File: config.mk
export PLATFORM = ihp-sg13g2
export DESIGN_NAME = queue_table_arbiter
export DESIGN_NICKNAME = d
export VERILOG_FILES = /design/src/rtl/queue_table_arbiter_pkg.sv /design/src/rtl/q_table_rd_tracker.sv /design/src/rtl/queue_table_arbiter.sv
export SDC_FILE = /design/constraint.sdc
export NUM_CORES = 1
export LEC_CHECK = 0
export BUFFER_PORTS_ARGS = -buffer_cell sg13g2_buf_2
export CORE_ASPECT_RATIO = 0.5
export CORE_UTILIZATION = 44
export CTS_BUF_LIST = sg13g2_buf_8
export CTS_CLUSTER_SIZE = 7
export DETAILED_ROUTE_END_ITERATION = 7
export PLACE_DENSITY = 0.8
export SLEW_MARGIN = 10
export SYNTH_ARGS = -nofsm -noshare
export SYNTH_HDL_FRONTEND = slang
export SYNTH_SLANG_ARGS = --single-unit
export TNS_END_PERCENT = 10
File: constraint.sdc
create_clock -name clk -period 1.15 [get_ports clk]
set_input_delay 0.115 -clock clk [delete_from_list [all_inputs] [get_ports clk]]
set_output_delay 0.115 -clock clk [all_outputs]
set_load 0.005 [all_outputs]
File: src/rtl/queue_table_arbiter_pkg.sv
`default_nettype none
// ============================================================================
// Module      : queue_table_arbiter_pkg
// Description : Shared types for the queue-table BRAM arbiter.
// Revision    : 1.0 - initial release
// ============================================================================
package queue_table_arbiter_pkg;

    // Requester that issued a BRAM read, carried alongside the read pipeline
    typedef enum logic {
        OWNER_DP  = 1'b0,
        OWNER_CFG = 1'b1
    } q_table_owner_t;

    typedef enum logic [1:0] {
        CFG_IDLE    = 2'd0,
        CFG_RD_WAIT = 2'd1,
        CFG_RESP    = 2'd2
    } cfg_state_t;

endpackage
`default_nettype wire

File: src/rtl/q_table_rd_tracker.sv
`default_nettype none
// ============================================================================
// Module      : q_table_rd_tracker
// Description : RD_LATENCY-deep {valid, owner} shift register that tags each
//               BRAM read so its data can be routed back to the issuer.
// Revision    : 1.0 - initial release
// ============================================================================
module q_table_rd_tracker
    import queue_table_arbiter_pkg::*;
#(
    parameter int RD_LATENCY = 2
) (
    input  logic           clk,
    input  logic           rst,
    input  logic           i_valid,
    input  q_table_owner_t i_owner,
    output logic           o_valid,
    output q_table_owner_t o_owner
);

    logic [RD_LATENCY-1:0] r_valid;
    logic [RD_LATENCY-1:0] r_owner;

    generate
        if (RD_LATENCY == 1) begin : g_single
            always_ff @(posedge clk) begin
                if (rst) begin
                    r_valid <= '0;
                    r_owner <= '0;
                end else begin
                    r_valid <= i_valid;
                    r_owner <= i_owner;
                end
            end
        end else begin : g_shift
            always_ff @(posedge clk) begin
                if (rst) begin
                    r_valid <= '0;
                    r_owner <= '0;
                end else begin
                    r_valid <= {r_valid[RD_LATENCY-2:0], i_valid};
                    r_owner <= {r_owner[RD_LATENCY-2:0], i_owner};
                end
            end
        end
    endgenerate

    assign o_valid = r_valid[RD_LATENCY-1];
    assign o_owner = q_table_owner_t'(r_owner[RD_LATENCY-1]);

endmodule
`default_nettype wire

File: src/rtl/queue_table_arbiter.sv
`default_nettype none
// ============================================================================
// Module      : queue_table_arbiter
// Description : Shares one single-port queue-table BRAM between the datapath
//               (priority) and MMIO config (anti-starvation guaranteed).
// Revision    : 1.0 - initial release
// ============================================================================
module queue_table_arbiter
    import queue_table_arbiter_pkg::*;
#(
    parameter int NB_QUEUES  = 8192,
    parameter int DATA_WIDTH = 32,
    parameter int RD_LATENCY = 2,
    parameter int MAX_STARVE = 16,
    localparam int AW = $clog2(NB_QUEUES)
) (
    input  logic                  clk,
    input  logic                  rst,
    input  logic                  dp_rd,
    input  logic                  dp_wr,
    input  logic [AW-1:0]         dp_addr,
    input  logic [DATA_WIDTH-1:0] dp_wr_data,
    output logic                  dp_gnt,
    output logic                  dp_rd_valid,
    output logic [DATA_WIDTH-1:0] dp_rd_data,
    input  logic                  cfg_req_valid,
    output logic                  cfg_req_ready,
    input  logic                  cfg_req_wr,
    input  logic [AW-1:0]         cfg_req_addr,
    input  logic [DATA_WIDTH-1:0] cfg_req_data,
    output logic                  cfg_resp_valid,
    input  logic                  cfg_resp_ready,
    output logic [DATA_WIDTH-1:0] cfg_resp_data,
    output logic [AW-1:0]         bram_addr,
    output logic                  bram_rd_en,
    output logic                  bram_wr_en,
    output logic [DATA_WIDTH-1:0] bram_wr_data,
    input  logic [DATA_WIDTH-1:0] bram_rd_data,
    output logic [31:0]           cfg_stall_cnt
);

    localparam int c_starve_w = $clog2(MAX_STARVE + 1);
    localparam logic [c_starve_w-1:0] c_starve_max = c_starve_w'(MAX_STARVE);

    cfg_state_t              r_state;
    cfg_state_t              w_state_nxt;
    logic [c_starve_w-1:0]   r_starve;
    logic [31:0]             r_stall;
    logic [DATA_WIDTH-1:0]   r_resp_data;

    logic                    w_dp_req;
    logic                    w_cfg_elig;
    logic                    w_force;
    logic                    w_dp_gnt;
    logic                    w_cfg_gnt;
    logic                    w_capture;
    logic                    w_trk_valid;
    q_table_owner_t          w_trk_owner;
    logic                    w_dp_ret;
    logic                    w_cfg_ret;

    // Grants are suppressed while rst is high so every output reads 0 in reset
    assign w_dp_req   = dp_rd | dp_wr;
    assign w_cfg_elig = !rst && cfg_req_valid && (r_state == CFG_IDLE);
    assign w_force    = w_cfg_elig && (r_starve == c_starve_max);
    assign w_dp_gnt   = !rst && w_dp_req && !w_force;
    assign w_cfg_gnt  = w_cfg_elig && (w_force || !w_dp_req);

    assign dp_gnt        = w_dp_gnt;
    assign cfg_req_ready = w_cfg_gnt;
    assign cfg_stall_cnt = r_stall;

    always_comb begin
        bram_addr    = '0;
        bram_rd_en   = 1'b0;
        bram_wr_en   = 1'b0;
        bram_wr_data = '0;
        if (w_cfg_gnt) begin
            bram_addr    = cfg_req_addr;
            bram_rd_en   = !cfg_req_wr;
            bram_wr_en   = cfg_req_wr;
            bram_wr_data = cfg_req_data;
        end else if (w_dp_gnt) begin
            bram_addr    = dp_addr;
            bram_rd_en   = dp_rd;
            bram_wr_en   = dp_wr;
            bram_wr_data = dp_wr_data;
        end
    end

    q_table_rd_tracker #(
        .RD_LATENCY (RD_LATENCY)
    ) u_rd_tracker (
        .clk     (clk),
        .rst     (rst),
        .i_valid (bram_rd_en),
        .i_owner (w_cfg_gnt ? OWNER_CFG : OWNER_DP),
        .o_valid (w_trk_valid),
        .o_owner (w_trk_owner)
    );

    assign w_dp_ret    = !rst && w_trk_valid && (w_trk_owner == OWNER_DP);
    assign w_cfg_ret   = !rst && w_trk_valid && (w_trk_owner == OWNER_CFG);
    assign dp_rd_valid = w_dp_ret;
    assign dp_rd_data  = w_dp_ret ? bram_rd_data : '0;

    // The response is presented the cycle the data leaves the pipeline;
    // the captured copy keeps it stable while cfg_resp_ready is low.
    always_comb begin
        w_state_nxt    = r_state;
        w_capture      = 1'b0;
        cfg_resp_valid = 1'b0;
        cfg_resp_data  = '0;
        if (!rst) begin
            case (r_state)
                CFG_IDLE: begin
                    if (w_cfg_gnt && !cfg_req_wr) w_state_nxt = CFG_RD_WAIT;
                end
                CFG_RD_WAIT: begin
                    if (w_cfg_ret) begin
                        w_capture      = 1'b1;
                        cfg_resp_valid = 1'b1;
                        cfg_resp_data  = bram_rd_data;
                        w_state_nxt    = cfg_resp_ready ? CFG_IDLE : CFG_RESP;
                    end
                end
                CFG_RESP: begin
                    cfg_resp_valid = 1'b1;
                    cfg_resp_data  = r_resp_data;
                    if (cfg_resp_ready) w_state_nxt = CFG_IDLE;
                end
                default: w_state_nxt = CFG_IDLE;
            endcase
        end
    end

    always_ff @(posedge clk) begin
        if (rst) begin
            r_state <= CFG_IDLE;
        end else begin
            r_state <= w_state_nxt;
        end
    end

    always_ff @(posedge clk) begin
        if (rst) begin
            r_starve    <= '0;
            r_stall     <= '0;
            r_resp_data <= '0;
        end else begin
            if (w_cfg_gnt) begin
                r_starve <= '0;
            end else if (w_cfg_elig) begin
                if (r_starve != c_starve_max) r_starve <= r_starve + c_starve_w'(1);
                r_stall <= r_stall + 32'd1;
            end
            if (w_capture) r_resp_data <= bram_rd_data;
        end
    end

endmodule
`default_nettype wire

==> results.sh, run 1 <==
export IMPL_status="complete, but fails checks"
export IMPL_violations="fanout limit, setup timing"
export IMPL_rsz0062_at_grt="yes"
export IMPL_post_route_min_period_ns=1.49
export IMPL_layout_common_cells="buf_2 (292), buf_1 (107), nand2_1 (103), a21oi_1 (79), tiehi (75)"
export IMPL_firstDrtPassIters=5
export IMPL_cts_tree="built"
export IMPL_skew_ns=0.00459
export IMPL_ant_nets=0
export IMPL_wl_um=24800
export IMPL_avgSynthCellArea_sq_um=14.1
export IMPL_port_buffers=275
export IMPL_drtIter0Drc=453
export IMPL_cp_start_kind="flip-flop"
export IMPL_clock_fmax_mhz=669
export IMPL_wire_per_inst_um=22.9
export IMPL_pwr_share_comb=0.093
export IMPL_share_clk_of_total_power=0.311
export IMPL_worstPathRequired_ns=1.25
export IMPL_clock_path_buffers=2
export IMPL_antenna_cells_inserted=0
export IMPL_maxSlewHeadroom=0.919
export IMPL_cts_buffers=17
export IMPL_synth_area_sq_mm=0.00835
export IMPL_yosysSeqAreaShare=0.440
export IMPL_die_h_um=132
export IMPL_drv_slew=0
export IMPL_nets=1199
export IMPL_yosysWarnings=1
export IMPL_root_buffer="buf_8"
export IMPL_vias=5640
export IMPL_dpl_instance_area_sq_mm=0.0123
export IMPL_power_internal_mw=4.95
export IMPL_cp_arrival_ns=1.59
export IMPL_criticalPathCategory="reg -> reg"
export IMPL_synth_seq_cells=75
export IMPL_finalHoldViolCount=0
export IMPL_core_sq_mm=0.0184
export IMPL_p_leak_nw=428
export IMPL_switching_share=0.169
export IMPL_antenna_found_initial=0
export IMPL_clock_latency_ns=0.23
export IMPL_drv_fanout=1
export IMPL_grt_util_all_layers=0.104
export IMPL_rows=25
export IMPL_min_path_type="in -> reg"
export IMPL_pwr_share_seq=0.596
export IMPL_drc=0
export IMPL_initial_core_util=0.454
export IMPL_die_w_um=230
export IMPL_final_area_sq_mm=0.0131
export IMPL_power_switching_mw=1.01
export IMPL_syn_inst=594
export IMPL_worstMarginPinSlew_ns=0.203
export IMPL_synthFlopType="dfrbpq_1"
export IMPL_cp_end_kind="flip-flop"
export IMPL_dieArea_sq_mm=0.0304
export IMPL_drv_cap=0
export IMPL_cp_common_cell="buf_1"
export IMPL_place_hpwl_um=20600
export IMPL_setup_ws_ns=-0.345
export IMPL_clk_pin_slew_worst_paths_ns=0.03
export IMPL_viasPerCell=5.21
export IMPL_critPathMaxStageDelay_ns=0.19
export IMPL_crit_fanout=4
export IMPL_tap_cells=0
export IMPL_cp_slowest_cell="dfrbpq_2"
export IMPL_synth_distinct_cells=33
export IMPL_finalCritPeriodShare=1.30
export IMPL_drive_above_1_share=0.339
export IMPL_finalPower_mw=5.96
export IMPL_cts_htree_levels=4
export IMPL_clock_sinks=75
export IMPL_grt_pass1_vias=5572
export IMPL_syn_to_final_growth_pct=56.8
export IMPL_gp_congestion=0.629
export IMPL_ios=276
export IMPL_overflow=0
export IMPL_crit_path_cell_trace="nor4_2 > buf_1 > buf_1 > buf_1 > buf_1 > buf_1 > buf_1 > a21o_1 > nor4_2 > buf_2 > a21o_1 > a21oi_1"
export IMPL_grt_pass1_wl_um=37200
export IMPL_critPathBufInv=7
export IMPL_grt_max_degree=17
export IMPL_max_vdd_ir_drop_v=0.0298
export IMPL_setup_violations=109
export IMPL_layout_commonest_cell="buf_2"
export IMPL_power_density_mw_per_mm2=456
export IMPL_critical_path_top_delay_family="buffers and inverters"
-- per-stage QoR --
step	hold WS [ns]	util	instances	TNS (ns)	setup slack, ns
final	0.0807	0.712	1083	-19.51	-0.345
after global placement	0.239	0.668	1041	-0.451	-0.0334
after global routing	0.0800	0.712	1083	-31.15	-0.420
after floorplan	0.173	-	668	-0.138	-0.0165
after detailed placement	0.245	0.668	1041	-1.96	-0.0893
after CTS	0.00641	0.709	1082	-17.00	-0.261
-- flip-flops by register name, indices dropped and copies added, names as in the netlist --
signal,cells
u_rd_tracker.r_owner,2
r_resp_data,32
u_rd_tracker.r_valid,2
cfg_stall_cnt,32
r_starve,5
r_state,2
-- synth_stat cells (5+ instances only) --
library cell | n | area [sq um]
a21o_1 | 5 | 63.5
a21oi_1 | 84 | 762
a22oi_1 | 46 | 499
and2_1 | 41 | 372
and4_1 | 7 | 102
buf_1 | 34 | 247
buf_2 | 7 | 63.5
dfrbpq_1 | 75 | 3670
inv_1 | 51 | 278
nand2_1 | 104 | 755
nand3_1 | 16 | 145
nand4_1 | 14 | 152
nor2_1 | 19 | 138
nor2b_1 | 7 | 63.5
nor3_1 | 6 | 54.4
o21ai_1 | 23 | 209
or3_1 | 15 | 191
xor2_1 | 9 | 131
-- worst register-to-register path, stage delays in order, from the launching register on --
cell      delay (ns)
dfrbpq_2        0.19
nor4_2          0.19
buf_1           0.11
buf_1           0.09
buf_1           0.09
buf_1           0.07
buf_1           0.07
buf_1           0.07
a21o_1          0.16
nor4_2          0.06
buf_2           0.09
a21o_1          0.12
a21oi_1         0.06
-- final timing paths --
kind / start / end / slack (ns) / cells past startpoint
setup / recovery: r_starve[1] / cfg_stall_cnt[16] / -0.34 / 12
hold / removal: bram_rd_data[29] / r_resp_data[29] / 0.08 / 3
setup reg to reg: r_starve[1] / cfg_stall_cnt[16] / -0.34 / 12
hold reg to reg: u_rd_tracker.r_owner[0] / u_rd_tracker.r_owner[1] / 0.26 / 1
-- power by group through the flow --
stage / registers, mW / logic, mW / clock network [mW]
floorplan: 3.59 / 0.184 / 0
global placement: 3.58 / 0.502 / 0
global route: 3.55 / 0.610 / 2.00
detailed placement: 3.58 / 0.518 / 0
finish: 3.55 / 0.557 / 1.85
CTS: 3.55 / 0.539 / 1.89
-- metal layers --
metal	vias to the layer above	GRT usage	routed length [um]
Metal1	2966	-	-
Metal2	2465	0.285	14100
Metal3	201	0.144	9430
Metal4	8	0.00289	1170
Metal5	-	0	81
-- what timing repair did --
action                                  CTS  global route
endpoints found under the setup margin  115           138
resized for setup                        27            16
setup buffers                             9             0
hold buffers                              0             1
endpoints found under the hold margin     0             1
pin swaps                                30            37
-- logic make-up after synthesis --
kind of cell | after synthesis | share of synthesized area
muxes | 1 | 0.00217
AOI/OAI and AO/OA | 159 | 0.185
buffers and inverters | 99 | 0.0859
DFF | 75 | 0.440
xor gates and xnor gates | 13 | 0.0226
and+or+nand+nor | 246 | 0.263
other | 1 | 0.000870
-- area by class of cell --
cell class,instances,area [sq um]
Multi-Input combinational cell,419,4000
Clock inverter,15,81.6
Fill cell,879,5280
Inverter,51,279
Timing Repair Buffer,431,4090
Sequential cell,75,3690
Clock buffer,17,401
Tie cell,75,544
No activity file was read; power rests on OpenSTA's default activity.
==> inputs of run 2 (changes only) <==
--- a/config.mk
+++ b/config.mk
@@ -12,4 +12,5 @@
 export CTS_CLUSTER_SIZE = 7
 export DETAILED_ROUTE_END_ITERATION = 7
+export HOLD_SLACK_MARGIN = 0.15
 export PLACE_DENSITY = 0.8
 export SLEW_MARGIN = 10
@@ -17,3 +18,2 @@
 export SYNTH_HDL_FRONTEND = slang
 export SYNTH_SLANG_ARGS = --single-unit
-export TNS_END_PERCENT = 10
==> constraint.sdc (replaced) <==
create_clock -name clk -period 1.15 [get_ports clk]
set_input_delay 0.345 -clock clk [delete_from_list [all_inputs] [get_ports clk]]
set_output_delay 0.345 -clock clk [all_outputs]
set_load 0.005 [all_outputs]
==> results.sh, run 2 (synthesis results as in run 1) <==
export IMPL_multi_input_area_sq_mm=0.00464
export IMPL_critPathMaxStageDelay_ns=0.22
export IMPL_r2r_setup_slack_ns=-0.39
export IMPL_cp_start_kind="flip-flop"
export IMPL_grt_pass1_vias=5834
export IMPL_whs_ns=0.248
export IMPL_pwr_share_comb=0.116
export IMPL_drv_slew=0
export IMPL_initial_core_util=0.454
export IMPL_cp_end_kind="output port"
export IMPL_clock_fmax_mhz=572
export IMPL_drc=0
export IMPL_root_buffer="buf_8"
export IMPL_rsz0062_at_grt="yes"
export IMPL_power_density_mw_per_mm2=398
export IMPL_tap_cells=0
export IMPL_cp_arrival_ns=1.40
export IMPL_fin_setup_tns_ns=-58.14
export IMPL_drtIter0Drc=528
export IMPL_post_route_min_period_ns=1.75
export IMPL_setup_violations=187
export IMPL_worstMarginPinSlew_ns=0.239
export IMPL_finalCritPeriodShare=1.52
export IMPL_rows=25
export IMPL_power_internal_mw=5.01
export IMPL_status="complete, but fails checks"
export IMPL_wire_per_inst_um=26.9
export IMPL_grt_pass1_wl_um=40700
export IMPL_cp_slowest_cell="nor4_2"
export IMPL_power_switching_mw=1.06
export IMPL_criticalPathCategory="reg -> out"
export IMPL_place_hpwl_um=20800
export IMPL_max_vdd_ir_drop_v=0.00713
export IMPL_pwr_share_seq=0.585
export IMPL_p_leak_nw=352
export IMPL_clk_pin_slew_worst_paths_ns=0.03
export IMPL_gp_congestion=0.645
export IMPL_clock_latency_ns=0.23
export IMPL_share_clk_of_total_power=0.299
export IMPL_crit_fanout=8
export IMPL_cp_common_cell="buf_2"
export IMPL_grt_max_degree=17
export IMPL_port_buffers=275
export IMPL_cts_htree_levels=4
export IMPL_core_sq_mm=0.0184
export IMPL_clock_sinks=75
export IMPL_place_ws_ns=-0.416
export IMPL_die_h_um=132
export IMPL_nets=1273
export IMPL_wl_um=30900
export IMPL_layout_commonest_cell="buf_2"
export IMPL_switching_share=0.175
export IMPL_cts_hold_buffers=0
export IMPL_viasPerCell=5.69
export IMPL_ant_nets=0
export IMPL_setup_ws_ns=-0.597
export IMPL_critPathBufInv=4
export IMPL_die_w_um=230
export IMPL_seq_area_sq_mm=0.00368
export IMPL_firstDrtPassIters=5
export IMPL_maxSlewHeadroom=0.905
export IMPL_clock_path_buffers=2
export IMPL_violations="fanout limit, setup timing"
export IMPL_cts_buffers=17
export IMPL_drv_fanout=1
export IMPL_antenna_found_initial=0
export IMPL_finalPower_mw=6.08
export IMPL_nFillCells=667
export IMPL_crit_path_cell_trace="nor4_2 > and2_2 > a21oi_2 > buf_2 > buf_8 > a22oi_1 > inv_1 > buf_2"
export IMPL_critical_path_top_delay_family="simple AND/OR/NAND/NOR gates"
export IMPL_min_path_type="in -> reg"
export IMPL_dieArea_sq_mm=0.0304
export IMPL_drv_cap=0
export IMPL_layout_common_cells="buf_2 (292), buf_1 (151), tiehi (75), a21oi_2 (73), dfrbpq_1 (70)"
export IMPL_skew_ns=0.00533
export IMPL_drive_above_1_share=0.464
export IMPL_finalHoldViolCount=0
export IMPL_syn_to_final_growth_pct=82.8
export IMPL_grt_util_all_layers=0.114
export IMPL_ios=276
export IMPL_vias=6522
export IMPL_worstPathRequired_ns=0.81
export IMPL_antenna_cells_inserted=0
export IMPL_cts_tree="built"
export IMPL_overflow=0
[run 2: changes by cell type in the layout (fill, tap and decap cells not counted), sizes merged]
cell         before  now
buf             447  522
inv              66   56
dlygate4sd3       1    0
[run 2: area by class of cell]
type / instances / share of cell area
Multi-Input combinational cell: 419 / 0.304
Tie cell: 75 / 0.0357
Clock inverter: 5 / 0.00178
Timing Repair Buffer: 505 / 0.373
Inverter: 51 / 0.0183
Clock buffer: 17 / 0.0263
Sequential cell: 75 / 0.241
[run 2: repair_timing]
item | in CTS | in global routing
pin swaps | 58 | 81
resized for setup | 71 | 122
setup buffers | 67 | 31
endpoints found under the setup margin | 144 | 182
hold endpoints to repair | 0 | 0
[run 2: worst register-to-register path: stages, from the launching register on]
cell and delay [ns]:
dfrbpq_2 0.19, nor2_2 0.13, buf_1 0.10, buf_2 0.08
buf_8 0.07, nand3_1 0.12, or4_1 0.24, buf_8 0.13
buf_8 0.09, o21ai_1 0.17, a21oi_2 0.10
[run 2: power by group through the flow]
stage | Clock, mW | Combinational [mW] | Sequential, mW
global placement | 0 | 0.517 | 3.58
floorplan | 0 | 0.209 | 3.58
finish | 1.82 | 0.704 | 3.55
detailed placement | 0 | 0.535 | 3.58
CTS | 1.82 | 0.596 | 3.55
global route | 1.94 | 0.752 | 3.55
[run 2: routing by layer]
| metal | vias to the layer above | track usage | share of wire | wire length [um] |
|---|---|---|---|---|
| Metal3 | 380 | 0.154 | 0.36 | 11200 |
| Metal1 | 3113 | - | - | - |
| Metal2 | 3023 | 0.318 | 0.55 | 16900 |
| Metal5 | - | 0 | 0.0018 | 57 |
| Metal4 | 6 | 0.00159 | 0.091 | 2800 |
[run 2: worst paths after layout]
check	start	endpoint	cells past startpoint
worst min-delay path	cfg_resp_ready	r_state[1]	2
worst max register to register	r_state[1]	cfg_stall_cnt[28]	10
worst min register to register	u_rd_tracker.r_valid[0]	u_rd_tracker.r_valid[1]	1
worst max-delay path	r_starve[3]	bram_wr_data[26]	8
[run 2: through the flow]
stage          instance area (sq um)  cells   util
6_report                       15300   1147  0.831
3_5_place_dp                   12900   1056  0.700
2_1_floorplan                   9500    668      -
3_3_place_gp                   12900   1056  0.700
4_1_cts                        14400   1145  0.783
5_1_grt                        15300   1147  0.831
==> inputs of run 3 (changes only) <==
Settings changed: BUFFER_PORTS_ARGS -buffer_cell sg13g2_buf_2 to -buffer_cell sg13g2_buf_1, GPL_ROUTABILITY_DRIVEN from default to 0, SKIP_LAST_GASP from default to 1.
==> results.sh, run 3 (synthesis results as in run 1) <==
export IMPL_status="complete, but fails checks"
export IMPL_violations="fanout limit, setup timing"
export IMPL_drv_cap=0
export IMPL_dieArea_sq_mm=0.0304
export IMPL_critPathMaxStageDelay_ns=0.23
export IMPL_cts_hold_buffers=0
export IMPL_metal3WireLength_um=10800
export IMPL_setup_ws_ns=-0.652
export IMPL_grt_pass1_vias=6027
export IMPL_rsz0062_at_grt="yes"
export IMPL_final_area_sq_mm=0.0149
export IMPL_ios=276
export IMPL_setup_violations=184
export IMPL_r2r_setup_slack_ns=-0.54
export IMPL_antenna_cells_inserted=0
export IMPL_root_buffer="buf_8"
export IMPL_layout_commonest_cell="buf_1"
export IMPL_worstPathRequired_ns=0.81
export IMPL_cp_start_kind="flip-flop"
export IMPL_utilization=0.812
export IMPL_pwr_share_comb=0.108
export IMPL_initial_core_util=0.454
export IMPL_viasPerCell=5.54
export IMPL_cp_slowest_cell="nor4_2"
export IMPL_place_hpwl_um=20500
export IMPL_cts_htree_levels=4
export IMPL_finalCritPeriodShare=1.57
export IMPL_core_sq_mm=0.0184
export IMPL_power_switching_mw=1.05
export IMPL_cp_common_cell="buf_16"
export IMPL_layout_common_cells="buf_1 (317), buf_2 (124), tiehi (75), dfrbpq_1 (69), a21oi_2 (65)"
export IMPL_p_leak_nw=359
export IMPL_finalHoldViolCount=0
export IMPL_r2r_start="r_starve[1]"
export IMPL_final_cells=1152
export IMPL_drc=0
export IMPL_clk_pin_slew_worst_paths_ns=0.03
export IMPL_maxSlewHeadroom=0.901
export IMPL_min_path_type="in -> reg"
export IMPL_ant_nets=0
export IMPL_firstDrtPassIters=5
export IMPL_vias=6385
export IMPL_clock_latency_ns=0.22
export IMPL_whs_ns=0.247
export IMPL_drv_slew=0
export IMPL_place_ws_ns=-0.524
export IMPL_rows=25
export IMPL_antenna_found_initial=0
export IMPL_overflow=0
export IMPL_power_internal_mw=4.96
export IMPL_critPathBufInv=6
export IMPL_max_vdd_ir_drop_v=0.00873
export IMPL_cp_arrival_ns=1.46
export IMPL_die_w_um=230
export IMPL_crit_path_cell_trace="nor4_2 > buf_1 > a21oi_2 > nor2_2 > buf_8 > buf_16 > buf_16 > a22oi_1 > inv_1 > buf_2"
export IMPL_reg2reg_to="u_rd_tracker.r_valid[0]"
export IMPL_die_h_um=132
export IMPL_nFillCells=701
export IMPL_grt_pass1_wl_um=40900
export IMPL_critPathLaunch="r_starve[1]"
export IMPL_cts_buffers=17
export IMPL_wl_um=29800
export IMPL_tap_cells=0
export IMPL_clock_path_buffers=2
export IMPL_cts_tree="built"
export IMPL_dr_wl_metal4_um=2060
export IMPL_crit_fanout=8
export IMPL_switching_share=0.175
export IMPL_nets=1278
export IMPL_cp_depth=10
export IMPL_crit_path_end="bram_wr_data[19]"
export IMPL_critical_path_top_delay_family="buffers and inverters"
export IMPL_port_buffers=275
export IMPL_wire_per_inst_um=25.8
export IMPL_clock_fmax_mhz=555
export IMPL_clock_sinks=75
export IMPL_power_density_mw_per_mm2=403
export IMPL_post_route_min_period_ns=1.80
export IMPL_worstMarginPinSlew_ns=0.249
export IMPL_wl_metal2_um=16900
export IMPL_reg2regPathDepth=14
export IMPL_criticalPathCategory="reg -> out"
export IMPL_grt_max_degree=17
export IMPL_drive_above_1_share=0.305
export IMPL_skew_ns=0.00421
export IMPL_dpl_instance_area_sq_mm=0.0123
export IMPL_dp_cells=1064
export IMPL_highest_layer="Metal4"
export IMPL_share_clk_of_total_power=0.301
export IMPL_grt_util_all_layers=0.113
export IMPL_pwr_share_seq=0.591
export IMPL_cp_end_kind="output port"
export IMPL_syn_to_final_growth_pct=78.7
export IMPL_drv_fanout=1
export IMPL_drtIter0Drc=609
==> run 3: cell types whose count changed in the layout (fill, tap and decap cells not counted), sizes merged <==
cell / previous run / this run
buf: 522 / 527
==> run 3: worst min path at each step <==
stage                                       start                      end  slack (ns)  cells after the start
after floorplan           u_rd_tracker.r_owner[0]  u_rd_tracker.r_owner[1]        0.25                      1
after global placement    u_rd_tracker.r_owner[0]  u_rd_tracker.r_owner[1]        0.25                      1
after detailed placement  u_rd_tracker.r_valid[0]  u_rd_tracker.r_valid[1]        0.26                      1
after CTS                          cfg_resp_ready               r_state[1]        0.23                      2
after global routing               cfg_resp_ready               r_state[1]        0.24                      2
final                              cfg_resp_ready               r_state[1]        0.25                      2
==> run 3: layout make-up <==
class / count / area [sq um] / share of cell area
clock inverter: 5 / 27.2 / 0.00182
timing repair buffer: 510 / 5440 / 0.365
multi-input combinational: 419 / 4540 / 0.304
inverter: 51 / 279 / 0.0187
sequential: 75 / 3690 / 0.247
clock buffer: 17 / 401 / 0.0269
tie: 75 / 544 / 0.0365
==> run 3: metal layers <==
layer | GRT usage | up-vias
Metal2 | 0.314 | 2967
Metal1 | - | 3120
Metal4 | 0.00591 | 0
Metal3 | 0.152 | 298
Metal5 | 0 | -
==> run 3: per-stage QoR <==
step,TNS [ns],total power [mW]
5_1_grt,-71.32,6.20
4_1_cts,-46.27,5.92
3_5_place_dp,-63.64,4.04
3_3_place_gp,-59.03,4.02
2_1_floorplan,-23.19,3.79
6_report,-58.21,6.01
==> run 3: timing repair <==
item,CTS,global route
setup endpoints to repair,159,184
setup buffers,56,28
gates resized for setup,164,136
cloned,0,0
pin swaps,46,49
==> run 3: power groups by stage <==
stage	sequential [mW]	combinational (mW)	clock, mW
3_5_place_dp	3.58	0.456	0
2_1_floorplan	3.58	0.209	0
3_3_place_gp	3.58	0.439	0
5_1_grt	3.55	0.698	1.95
4_1_cts	3.55	0.545	1.83
6_report	3.55	0.648	1.81
